--- config.mk ---
export PLATFORM = ihp-sg13g2
export DESIGN_NAME = stream_demux_1xn
export DESIGN_NICKNAME = d
export VERILOG_FILES = /design/src/rtl/demux_pkg.sv /design/src/rtl/demux_slot.sv /design/src/rtl/stream_demux_1xn.sv
export SDC_FILE = /design/constraint.sdc
export NUM_CORES = 1
export LEC_CHECK = 0
export BUFFER_PORTS_ARGS = -buffer_cell sg13g2_buf_2
export CORE_MARGIN = 18
export CORE_UTILIZATION = 50
export CTS_BUF_LIST = sg13g2_buf_8
export DETAILED_ROUTE_END_ITERATION = 10
export PLACE_DENSITY_LB_ADDON = 0.15
export SYNTH_ARGS = -nofsm -noshare
export SYNTH_HDL_FRONTEND = slang
export SYNTH_HIERARCHICAL = 1
export SYNTH_SLANG_ARGS = --single-unit
--- constraint.sdc ---
create_clock -name clk -period 2.2 [get_ports clk]
set_clock_uncertainty 0.15 [all_clocks]
set_input_delay 0.11 -clock clk [delete_from_list [all_inputs] [get_ports clk]]
set_output_delay 0.11 -clock clk [all_outputs]
set_load 0.1 [all_outputs]
--- src/rtl/demux_pkg.sv ---
// -----------------------------------------------------------------------------
// demux_pkg
// Shared defaults and helpers for the stream_demux_1xn block.
//   DEMUX_DATA_W_DEF : default beat width
//   DEMUX_N_CH_DEF   : default number of output channels
//   sel_legal()      : true when a select value addresses an existing channel
// -----------------------------------------------------------------------------
package demux_pkg;

   localparam int DEMUX_DATA_W_DEF = 8;
   localparam int DEMUX_N_CH_DEF   = 8;

   // Selects are widened to 32 bits by the caller so one helper serves any SEL_W.
   function automatic logic sel_legal(input logic [31:0] sel, input logic [31:0] n);
      return sel < n;
   endfunction

endpackage

--- src/rtl/demux_slot.sv ---
// -----------------------------------------------------------------------------
// demux_slot
// One-entry register slice holding a single beat for one output channel.
// Ports:
//   clk, rst_n   : clock, asynchronous active-low reset
//   load_i       : capture data_i on this edge (only asserted while free_o = 1)
//   data_i       : beat payload to capture
//   out_ready_i  : downstream consumer accepts the held beat
//   out_valid_o  : a beat is held
//   out_data_o   : held beat payload, stable while out_valid_o && !out_ready_i
//   free_o       : slot can take a beat this cycle (empty, or draining now)
// -----------------------------------------------------------------------------
module demux_slot
   import demux_pkg::*;
#(
   parameter int DATA_W = DEMUX_DATA_W_DEF
) (
   input  logic              clk,
   input  logic              rst_n,
   input  logic              load_i,
   input  logic [DATA_W-1:0] data_i,
   input  logic              out_ready_i,
   output logic              out_valid_o,
   output logic [DATA_W-1:0] out_data_o,
   output logic              free_o
);

   logic              valid_q, valid_d;
   logic [DATA_W-1:0] data_q,  data_d;

   // A full slot that drains this cycle can be refilled in the same cycle.
   assign free_o = !valid_q || out_ready_i;

   always_comb begin
      // NOTE: every always_comb output gets a default first so no path can infer a latch.
      valid_d = valid_q;
      data_d  = data_q;
      if (load_i) begin
         valid_d = 1'b1;
         data_d  = data_i;
      end else if (out_ready_i) begin
         valid_d = 1'b0;
      end
   end

   always_ff @(posedge clk or negedge rst_n) begin
      if (!rst_n) begin
         valid_q <= 1'b0;
         // NOTE: the data register is reset too, because out_data must read zero after reset.
         data_q  <= '0;
      end else begin
         // NOTE: sequential state uses non-blocking assignments so all flops update together.
         valid_q <= valid_d;
         data_q  <= data_d;
      end
   end

   assign out_valid_o = valid_q;
   assign out_data_o  = data_q;

endmodule

--- src/rtl/stream_demux_1xn.sv ---
// -----------------------------------------------------------------------------
// stream_demux_1xn
// Registered 1-to-N stream demultiplexer. Each accepted beat is steered by
// in_sel into a one-entry slot on the chosen channel; every channel drains
// independently under its own backpressure. Beats with in_sel >= N_CH are
// accepted, discarded and flagged on drop_pulse for one cycle.
// Ports:
//   clk, rst_n             : clock, asynchronous active-low reset
//   in_valid/in_ready      : input handshake
//   in_data, in_sel        : input payload and destination channel
//   out_valid/out_ready    : per-channel output handshake (N_CH bits)
//   out_data               : channel c at [c*DATA_W +: DATA_W]
//   drop_pulse             : an illegal-select beat was discarded last cycle
//   in_bcast               : (DEMUX_BCAST_EN only) load the beat into every channel
// Configuration macro: DEMUX_BCAST_EN adds the in_bcast port and broadcast mode.
// -----------------------------------------------------------------------------
module stream_demux_1xn
   import demux_pkg::*;
#(
   parameter  int DATA_W = DEMUX_DATA_W_DEF,
   parameter  int N_CH   = DEMUX_N_CH_DEF,
   localparam int SEL_W  = $clog2(N_CH)
) (
   input  logic                     clk,
   input  logic                     rst_n,
   input  logic                     in_valid,
   output logic                     in_ready,
   input  logic [DATA_W-1:0]        in_data,
   input  logic [SEL_W-1:0]         in_sel,
`ifdef DEMUX_BCAST_EN
   input  logic                     in_bcast,
`endif
   output logic [N_CH-1:0]          out_valid,
   input  logic [N_CH-1:0]          out_ready,
   output logic [N_CH*DATA_W-1:0]   out_data,
   output logic                     drop_pulse
);

   logic [N_CH-1:0] slot_free;
   logic [N_CH-1:0] load_vec;
   logic            sel_ok;
   logic            sel_free;
   logic            accept;
   logic            bcast;
   logic            drop_q, drop_d;

`ifdef DEMUX_BCAST_EN
   assign bcast = in_bcast;
`else
   assign bcast = 1'b0;
`endif

   assign sel_ok = sel_legal(32'(in_sel), 32'(N_CH));

   // Ready decode is independent of in_valid; illegal selects are always
   // accepted so a bad beat can never stall the producer.
   always_comb begin
      sel_free = 1'b1;
      for (int c = 0; c < N_CH; c++) begin
         if (in_sel == SEL_W'(c)) sel_free = slot_free[c];
      end

      if (bcast)       in_ready = &slot_free;
      else if (sel_ok) in_ready = sel_free;
      else             in_ready = 1'b1;

      accept = in_valid && in_ready;

      load_vec = '0;
      for (int c = 0; c < N_CH; c++) begin
         load_vec[c] = accept && (bcast || (in_sel == SEL_W'(c)));
      end

      drop_d = accept && !bcast && !sel_ok;
   end

   always_ff @(posedge clk or negedge rst_n) begin
      if (!rst_n) drop_q <= 1'b0;
      else        drop_q <= drop_d;
   end

   assign drop_pulse = drop_q;

   for (genvar c = 0; c < N_CH; c++) begin : g_slot
      demux_slot #(
         .DATA_W (DATA_W)
      ) u_slot (
         .clk         (clk),
         .rst_n       (rst_n),
         .load_i      (load_vec[c]),
         .data_i      (in_data),
         .out_ready_i (out_ready[c]),
         .out_valid_o (out_valid[c]),
         .out_data_o  (out_data[c*DATA_W +: DATA_W]),
         .free_o      (slot_free[c])
      );
   end

endmodule

; Yosys cells after proc, flatten, opt, wreduce, memory -nomap -nowiden
; Cells that the tools add are included.
[classes]
eq_ne = 7
muxes = 24
n_reduce_logical = 34
[ops]
columns = op, count
row1 = 1-bit 2-to-1 mux, 24
row2 = 2-bit nonzero test, 8
row3 = 3-bit equality test (second input constant), 4
row4 = 1-bit logical AND, 9
row5 = 1-bit logical NOT, 8
row6 = 1-bit logical OR, 8
row7 = 3-bit by 2-bit equality test with 1-bit output (second input constant), 2
row8 = 3-bit by 1-bit equality test with 1-bit output (second input constant), 1
row9 = 3-bit logical NOT, 1
[totals]
reg_bits = 72
input_bits = 22
out_inout_bits = 74
elab_cells = 81

; Depth between registers and ports, before layout
; Gate-level depths: netlist of the first run.
[logic_depth]
ltp_word = 13
depth_mapped = 5
ltp_nobuf = 4

; Hierarchy
; The synthesis of the first run kept the hierarchy.
[by_module_without_submodules]
columns = mod, instances, cells_per_inst, area_per_inst_um2, seq_area_each_um2
row1 = demux_slot, 8, 20, 649.6, 440.9
row2 = stream_demux_1xn, 1, 20, 288.5, 0.0

; Worst setup path before layout of the first run
; OpenSTA, ideal clock, no wires.
[synth_path]
kind = reg2out
from = register g_slot[7].u_slot.valid_q
to = output port in_ready
arrival_time_ns = 1.161
t_required_ns = 1.940
slack_ns = 0.779
path_stages_with_launch = 4
path_buffers = 0
path_cell_list = dfrbpq_1 > nand2b_1 > mux4_1 > mux2_1
[synth_between]
elab_chain_cells = 3
[synth_rtl]
columns = element, line
row1 = start: declaration, demux_slot.sv:28  ; logic valid_q, valid_d;
row2 = start signal: assignment, demux_slot.sv:53  ; valid_q <= valid_d;
row3 = 1-bit logical NOT, demux_slot.sv:32  ; assign free_o = !valid_q || out_ready_i;
row4 = 1-bit logical OR, demux_slot.sv:32
row5 = named net slot_free[7], stream_demux_1xn.sv:39  ; logic [N_CH-1:0] slot_free;
row6 = 1-bit 2-to-1 mux, stream_demux_1xn.sv:60  ; if (in_sel == SEL_W'(c)) sel_free = slot_free[c];
row7 = end: declaration, stream_demux_1xn.sv:27  ; output logic in_ready,
; The timed path passes the listed nets, and every way through them passes these cells.

; Worst setup path in the final report of the first run
[layout_path]
from = input port out_ready[3]
to = output port in_ready
[layout_between]
elab_chain_cells = 6
[layout_rtl]
columns = element, line
row1 = start: declaration, stream_demux_1xn.sv:34  ; input logic [N_CH-1:0] out_ready,
row2 = 1-bit logical OR, demux_slot.sv:32
row3 = named net slot_free[3], stream_demux_1xn.sv:39
row4 = 1-bit 2-to-1 mux (5 in series), stream_demux_1xn.sv:60
; The timed path passes the listed nets, and every way through them passes these cells.

==> summary.md, run 1 <==
| Metric | Value |
|---|---|
| Number of input and output port buffers inserted | 94 |
| DRC violation total after the first TritonRoute iteration | between 100 and 150 |
| Cell count after placement | between 200 and 300 |
| Post-DR vias/cell | 5.76 |
| Yosys warning total | 11 |
| Tapcells inserted | 0 |
| Total of flip-flops plus latches after synthesis | just over 70 |
| Peak supply drop | 4.25 mV |
| Final-layout fill cell count | roughly 490 |
| Compound-Gate Fraction of Synth Area | 0% |
| Multi-input logic area | 1550 um^2 |
| Post-synthesis cell type count | 15 |
| Placement Cell Area | 6090 um^2 |
| Slew Limit Fails | 0 |
| Violations in the final reports | fanout limit |
| Post-route minimum period | 1.48 ns |
| Main area contributors after synthesis | sg13g2_dfrbpq_1, sg13g2_mux2_1, sg13g2_buf_16, sg13g2_nand2b_1, sg13g2_mux4_1 |
| Standby leakage power | 295 nW |
| Cell count after synthesis | 180 |
| Vertical die dimension | 141 um |
| I/O pin count | 96 |
| Area of the placeable core | 10600 um^2 |
| H-tree level count | 4 |
| Gates resized, CTS repair | 0 |
| # Post-CTS Setup Buffers | 0 |
| Die Span X | 141 um |
| TritonCTS clock tree | done |
| Vias | 1871 |
| Wire length of the first global-routing pass | 16.2 mm |
| Share of final-layout standard cells stronger than drive strength 1 | 35.1% |
| Setup_tns | 0 ns |
| Clock buffer count from CTS | 17 |
| Post-Syn Nets | 202 |
| Number of nets in the finished design | 341 |
| XOR/XNOR Fraction of Synth Area | 0% |
| Area overhead of the layout relative to synthesis | 24.1% |
| Area of the die | about 20000 um^2 |
| Critical setup path kind | primary input to output pin |
| Final standard cell utilization of the core | 64.0% |
| Number of hold-repair buffers added at the cts stage | 17 |
| Portion of netlist area occupied by mux cells | 22.9% |
| CTS sink count | 72 |
| Simple-gate share of the synthesized area | about 5.4% |
| Cell accounting for the most synthesized area | sg13g2_dfrbpq_1 |
| Setup crit end kind | output pin |
| Required time of the critical path | just under 2 ns |
| Clock Root Buffer | sg13g2_buf_8 |
| Mean Syn Cell Area | 30.5 um^2 |
| Final standard cell count with taps included and fillers excluded | 325 |
| Overall track demand over capacity in global routing | 7.81% |
| Maximum number of pins on one net before global-route repair | 17 |
| Cell area after synthesis | ~5500 um^2 |
| Final number of hold-violating endpoints | 0 |
| DP HPWL | 8.18 mm |
| Most common cell after layout, fill and taps aside | sg13g2_buf_2 |
| Remaining number of nets flagged by the antenna check after routing | 0 |
| Measured slew at the worst slew-check pin | 0.275 ns |
| Gpl congestion | ~0.57 |
| Combinational family with the most area after synthesis | multiplexers |
| Number of remaining DRC errors | 0 |
| Max Cap Viol | 0 |
| Total congestion overflow | 0 |
| Tightest hold margin | 0.0188 ns |
| Count of inserted antenna diode cells | 0 |
| Worst rel slew slack | approximately nine tenths |
| Final Cycle Share | between 60% and 70% |
| Vias in the first global route | between 2000 and 2500 |
| Status | finished with violations |
| Post-route total power | 4.54 mW |
| Area fraction of the dominant cell type after synthesis | 64.3% |
| Storage element area | 3530 um^2 |
| Clock latency at the later pin of the worst-skew pair | 0.22 ns |
| Highest net fanout along the worst path | 3 |
| Final standard cell area without fillers | 6810 um^2 |
| Type of origin of the critical path | primary input |
| Commonest cells after routing, fill and taps aside | sg13g2_buf_2, sg13g2_dfrbpq_1, sg13g2_mux2_1 |
| Final wirelength | between 10 and 15 mm |
| Number of rows in the core area | 27 |
| Highest clock rate | ~0.68 GHz |
| Sequential area share after synthesis | 64.3% |
| Endpoints failing setup | 0 |
| RSZ-0062 raised after global routing | no |
| Initial standard-cell utilization of the core | roughly half |
| PwrDens | 667 nW/um^2 |
| Clock-pin slew of the registers on the worst-case setup and hold paths | 0.03 ns |
| Count of TritonRoute iterations in the first routing pass | 4 |
| Clock Path Buffers | 2 |
| Smallest setup slack after layout | 0.724 ns |
| Average wire per standard cell | 33.5 um |
| Worst min path class | primary input to flip-flop |
| Arrival @ worst endpoint | ~1.2 ns |
| Number of max-fanout violations in the final report | 1 |
| Worst setup slack after placement | roughly 0.82 ns |
| Number of antenna violations at the first check in global routing | 0 |
[path summary, 6_finish.rpt]
check,startpoint,cells after the start,endpoint,slack [ns]
min in group asynchronous,rst_n,2,g_slot[6].u_slot/out_data_o[5],0.34
min,in_valid,4,g_slot[7].u_slot/out_valid_o,0.02
min reg2reg,g_slot[6].u_slot/out_data_o[2],1,g_slot[6].u_slot/out_data_o[2],0.16
max,out_ready[3],6,in_ready,0.72
max reg2reg,g_slot[3].u_slot/out_valid_o,4,g_slot[3].u_slot/out_data_o[0],0.95
max in group asynchronous,rst_n,5,g_slot[3].u_slot/out_data_o[0],0.92
[power by group]
group	internal, mW	switching [mW]
logic	0.309	1.10
registers	2.11	0.0968
clock network	0.572	0.349
[final cells by class]
| type | instances | area share (%) |
|---|---|---|
| Clock inverter | 8 | 0.640 |
| Inverter | 1 | 0.0800 |
| Clock buffer | 17 | 5.89 |
| Sequential cell | 72 | 51.8 |
| Timing Repair Buffer | 130 | 18.7 |
| Multi-Input combinational cell | 96 | 22.8 |
| Tie cell | 1 | 0.107 |
[cell usage after synthesis, drive strengths merged]
master / n
dfrbpq: 72
mux2: 65
nand2b: 16
buf: 10
and4: 4
and3: 3
nor2b: 3
mux4: 2
nor2: 2
inv: 1
nand4: 1
tielo: 1
[routing by layer]
| metal | track usage, % | up-vias | share of wire, % | routed length, um |
|---|---|---|---|---|
| Metal4 | 0 | 0 | 0.69 | 75 |
| Metal1 | - | 977 | - | - |
| Metal5 | 0 | - | 0 | 0 |
| Metal2 | 19.3 | 884 | 53 | 5800 |
| Metal3 | 12.7 | 10 | 46 | 5030 |
[state kept, by name, summed over array words and instances, names as in the netlist]
signal	flops
g_slot.u_slot/out_data_o	64
g_slot.u_slot/out_valid_o	8
[cell families after synthesis]
group                  count (synthesis)
flip-flops                            72
multiplexers                          67
AND/OR/NAND/NOR                       29
buffers and inverters                 11
other                                  1
[worst max-delay path, cell delays in order]
cell                  delay, ns
sg13g2_dlygate4sd3_1       0.36
sg13g2_buf_2               0.07
sg13g2_nand2b_1            0.14
sg13g2_mux4_1              0.22
sg13g2_mux2_1              0.11
sg13g2_buf_2               0.19
Note: power is estimated with default switching activity, not from simulation.
==> run 2: changes to the inputs <==
--- a/config.mk
+++ b/config.mk
@@ -5,6 +5,7 @@
 export SDC_FILE = /design/constraint.sdc
 export NUM_CORES = 1
 export LEC_CHECK = 0
+export ABC_AREA = 1
 export BUFFER_PORTS_ARGS = -buffer_cell sg13g2_buf_2
 export CORE_MARGIN = 18
 export CORE_UTILIZATION = 50
==> constraint.sdc (replaced) <==
create_clock -name clk -period 1.35 [get_ports clk]
set_clock_uncertainty 0.15 [all_clocks]
set_input_delay 0.0675 -clock clk [delete_from_list [all_inputs] [get_ports clk]]
set_output_delay 0.0675 -clock clk [all_outputs]
set_load 0.1 [all_outputs]
==> summary.md, run 2 <==
| Metric | Value |
|---|---|
| Arrival @ worst endpoint | about 1.4 ns |
| Post-route total power | roughly 7.6 mW |
| Final wirelength | 14.2 mm |
| Clock buffer count from CTS | 17 |
| Mean Syn Cell Area | 18.8 um^2 |
| Clock latency at the later pin of the worst-skew pair | 0.23 ns |
| PwrDens | 803 nW/um^2 |
| Reg2reg path depth | 16 |
| Initial standard-cell utilization of the core | approximately 51% |
| Simple-gate share of the synthesized area | 34.6% |
| Biggest cell delay along the critical path | 0.18 ns |
| Status | finished with violations |
| Final Cycle Share | 109% |
| Max Cap Viol | 0 |
| Leading register cell type out of synthesis | sg13g2_dfrbpq_1 |
| Post-DR vias/cell | 5.06 |
| Clock-pin slew of the registers on the worst-case setup and hold paths | 0.03 ns |
| Worst min path class | primary input to flip-flop |
| Wire length of the first global-routing pass | 21.2 mm |
| Average wire per standard cell | 24.4 um |
| Worst setup slack after placement | -0.104 ns |
| Setup crit end kind | flip-flop |
| Endpoints failing setup | 60 |
| Violations in the final reports | fanout limit, setup timing |
| Vias in the first global route | around 3200 |
| Worst path most repeated cell | sg13g2_nand2_2 |
| Commonest cells post-synth | sg13g2_nand2_2, sg13g2_nand2_1, sg13g2_dfrbpq_1, sg13g2_inv_1 |
| Combinational family with the most area after synthesis | simple AND/OR/NAND/NOR gates |
| Number of max-fanout violations in the final report | 1 |
| TritonCTS clock tree | done |
| Source of the worst register-to-register timing path | g_slot[4].u_slot/out_valid_o |
| Worst rel slew slack | about nine tenths |
| Peak supply drop | about 11 mV |
| Number of rows in the core area | 30 |
| Number of antenna violations at the first check in global routing | 0 |
| Final standard cell area without fillers | 9450 um^2 |
| Measured slew at the worst slew-check pin | ~0.25 ns |
| Area fraction of the dominant cell type after synthesis | 53.6% |
| Post-synthesis cell type count | 19 |
| Maximum number of pins on one net before global-route repair | 17 |
| Destination of the worst hold path | g_slot[7].u_slot/out_valid_o |
| Area overhead of the layout relative to synthesis | 43.5% |
| Area of the placeable core | 13000 um^2 |
| Number of nets in the finished design | 589 |
| Clock Path Buffers | 2 |
| Cell at the slowest stage of the critical path | sg13g2_dfrbpq_2 |
| Area of the die | approximately 23000 um^2 |
| Commonest cells after routing, fill and taps aside | sg13g2_nand2_2, sg13g2_buf_2, sg13g2_dfrbpq_1 |
| Sequential area share after synthesis | between 50% and 60% |
| Internal Dissipation | 4.94 mW |
| Chain of cells forming the critical path | nand2_2 -> inv_2 -> nand3_1 -> nand2_1 -> nor2_2 -> nand2_2 -> nand2_2 -> nand2_2 -> nand2_2 -> nand2_2 -> buf_8 -> nor2b_2 -> buf_8 -> buf_8 -> nand2_1 -> nand2_2 |
| Count of inserted antenna diode cells | 0 |
| Slack of the worst reg-to-reg path | -0.12 ns |
| Die Span X | 151 um |
| Reg power frac | 47.5% |
| Hold Crit Start | in_valid |
| XOR/XNOR Fraction of Synth Area | 0% |
| Cell accounting for the most synthesized area | sg13g2_dfrbpq_1 |
| Clock Root Buffer | sg13g2_buf_8 |
| Switching pwr | 2.65 mW |
| Gpl congestion | 0.505 |
| Slew Limit Fails | 0 |
| Highest net fanout along the worst path | 7 |
| Compound-Gate Fraction of Synth Area | less than 1% |
| Required time of the critical path | 1.31 ns |
| Standby leakage power | 307 nW |
| Number of input and output port buffers inserted | 94 |
| Count of TritonRoute iterations in the first routing pass | 4 |
| Remaining number of nets flagged by the antenna check after routing | 0 |
| Cell count after synthesis | 351 |
| RSZ-0062 raised after global routing | yes |
| DP HPWL | 10.1 mm |
| Final-layout fill cell count | 610 |
| Worst hold path stage count | 5 |
| Vias | 2935 |
| Number of remaining DRC errors | 0 |
| Yosys warning total | 11 |
| Tapcells inserted | 0 |
| Final number of hold-violating endpoints | 0 |
| Vertical die dimension | 151 um |
| Number of flip-flops in the largest register | 64 |
| Overall track demand over capacity in global routing | 8.64% |
| DRC violation total after the first TritonRoute iteration | between 150 and 200 |
| I/O pin count | 96 |
| Relative contribution of the clock network to total power | 20.6% |
| Total of flip-flops plus latches after synthesis | between 70 and 80 |
| H-tree level count | 4 |
| Placement Cell Area | slightly above 8000 um^2 |
| Highest clock rate | 0.681 GHz |
| Total congestion overflow | 0 |
| Post-route minimum period | ~1.5 ns |
| Most common cell after layout, fill and taps aside | sg13g2_nand2_2 |
| CTS sink count | between 70 and 80 |
| Combinational fraction of design power | 31.8% |
| Smallest setup slack after layout | -0.118 ns |
| Share of final-layout standard cells stronger than drive strength 1 | 60.3% |
| Critical setup path kind | flip-flop to flip-flop |
| Cell with the most instances after synthesis | sg13g2_nand2_2 |
| Main area contributors after synthesis | sg13g2_dfrbpq_1, sg13g2_nand2_2, sg13g2_nand2_1, sg13g2_buf_16, sg13g2_inv_16 |
| Switching part of the total power | a little over a third |
| Type of origin of the critical path | flip-flop |
| Cell area after synthesis | roughly 6600 um^2 |
| Portion of netlist area occupied by mux cells | 0% |
| Setup_tns | -2.73 ns |
| Post-Syn Nets | 373 |
| Worst flop-to-flop path endpoint | g_slot[1].u_slot/out_data_o[1] |
## run 2: worst max path at each step
stage                                 start                              to  cells past startpoint
2_1_floorplan  g_slot[4].u_slot/out_valid_o  g_slot[1].u_slot/out_data_o[0]                     15
3_3_place_gp                      in_sel[2]  g_slot[6].u_slot/out_data_o[2]                     16
3_5_place_dp                      in_sel[1]  g_slot[5].u_slot/out_data_o[4]                     15
4_1_cts        g_slot[2].u_slot/out_valid_o  g_slot[1].u_slot/out_data_o[2]                     17
5_1_grt        g_slot[4].u_slot/out_valid_o  g_slot[1].u_slot/out_data_o[1]                     16
6_report       g_slot[4].u_slot/out_valid_o  g_slot[1].u_slot/out_data_o[1]                     16
## run 2: cell type report
class | instances | area (um^2) | area share (%)
clock inverters | 15 | 81.6 | 0.864
inverters | 24 | 374 | 3.95
repair buffers | 207 | 2600 | 27.5
tie cells | 1 | 7.26 | 0.0768
multi-input cells | 244 | 2450 | 25.9
clock buffers | 17 | 401 | 4.24
flip-flops and latches | 72 | 3540 | 37.5
## run 2: cells by family after synthesis
| logic type | count (synthesis) |
|---|---|
| buf+inv | 34 |
| other cells | 1 |
| simple gates | 243 |
| compound gates | 1 |
| flops | 72 |
## run 2: per-stage QoR
stage                     std cells  utilization, %  hold WS [ns]
after floorplan                 351               -        0.0145
after global placement          511            62.2         0.122
after detailed placement        511            62.2         0.124
after CTS                       566            69.9        0.0469
after global routing            580            73.0        0.0452
final                           580            73.0        0.0566
## run 2: worst max-delay path, delay by kind of cell, from the launching register on
family / cells / cell delay, ns
buffers and inverters: 4 / 0.32
flip-flops: 1 / 0.18
AND/OR/NAND/NOR: 12 / 0.69
## run 2: power by group through the flow
stage / Combinational [mW] / Sequential [mW] / Clock, mW
floorplan: 0.411 / 5.03 / 0
global placement: 2.32 / 3.63 / 0
detailed placement: 2.34 / 3.64 / 0
CTS: 2.40 / 3.61 / 1.59
global route: 2.52 / 3.65 / 1.69
finish: 2.42 / 3.61 / 1.57
## run 2: metal layers
metal   routed length (um)  track usage [%]
Metal2                8000             22.0
Metal5                   0                0
Metal4                 343           0.0613
Metal3                5810             13.5
## run 2: repair_timing
| action | 4_1_cts | 5_1_grt |
|---|---|---|
| hold buffers | 17 | 0 |
| setup endpoints to repair | 61 | 64 |
| setup buffers | 6 | 14 |
| resized for setup | 38 | 40 |
| hold endpoints to repair | 72 | 0 |
| pin swaps | 7 | 9 |
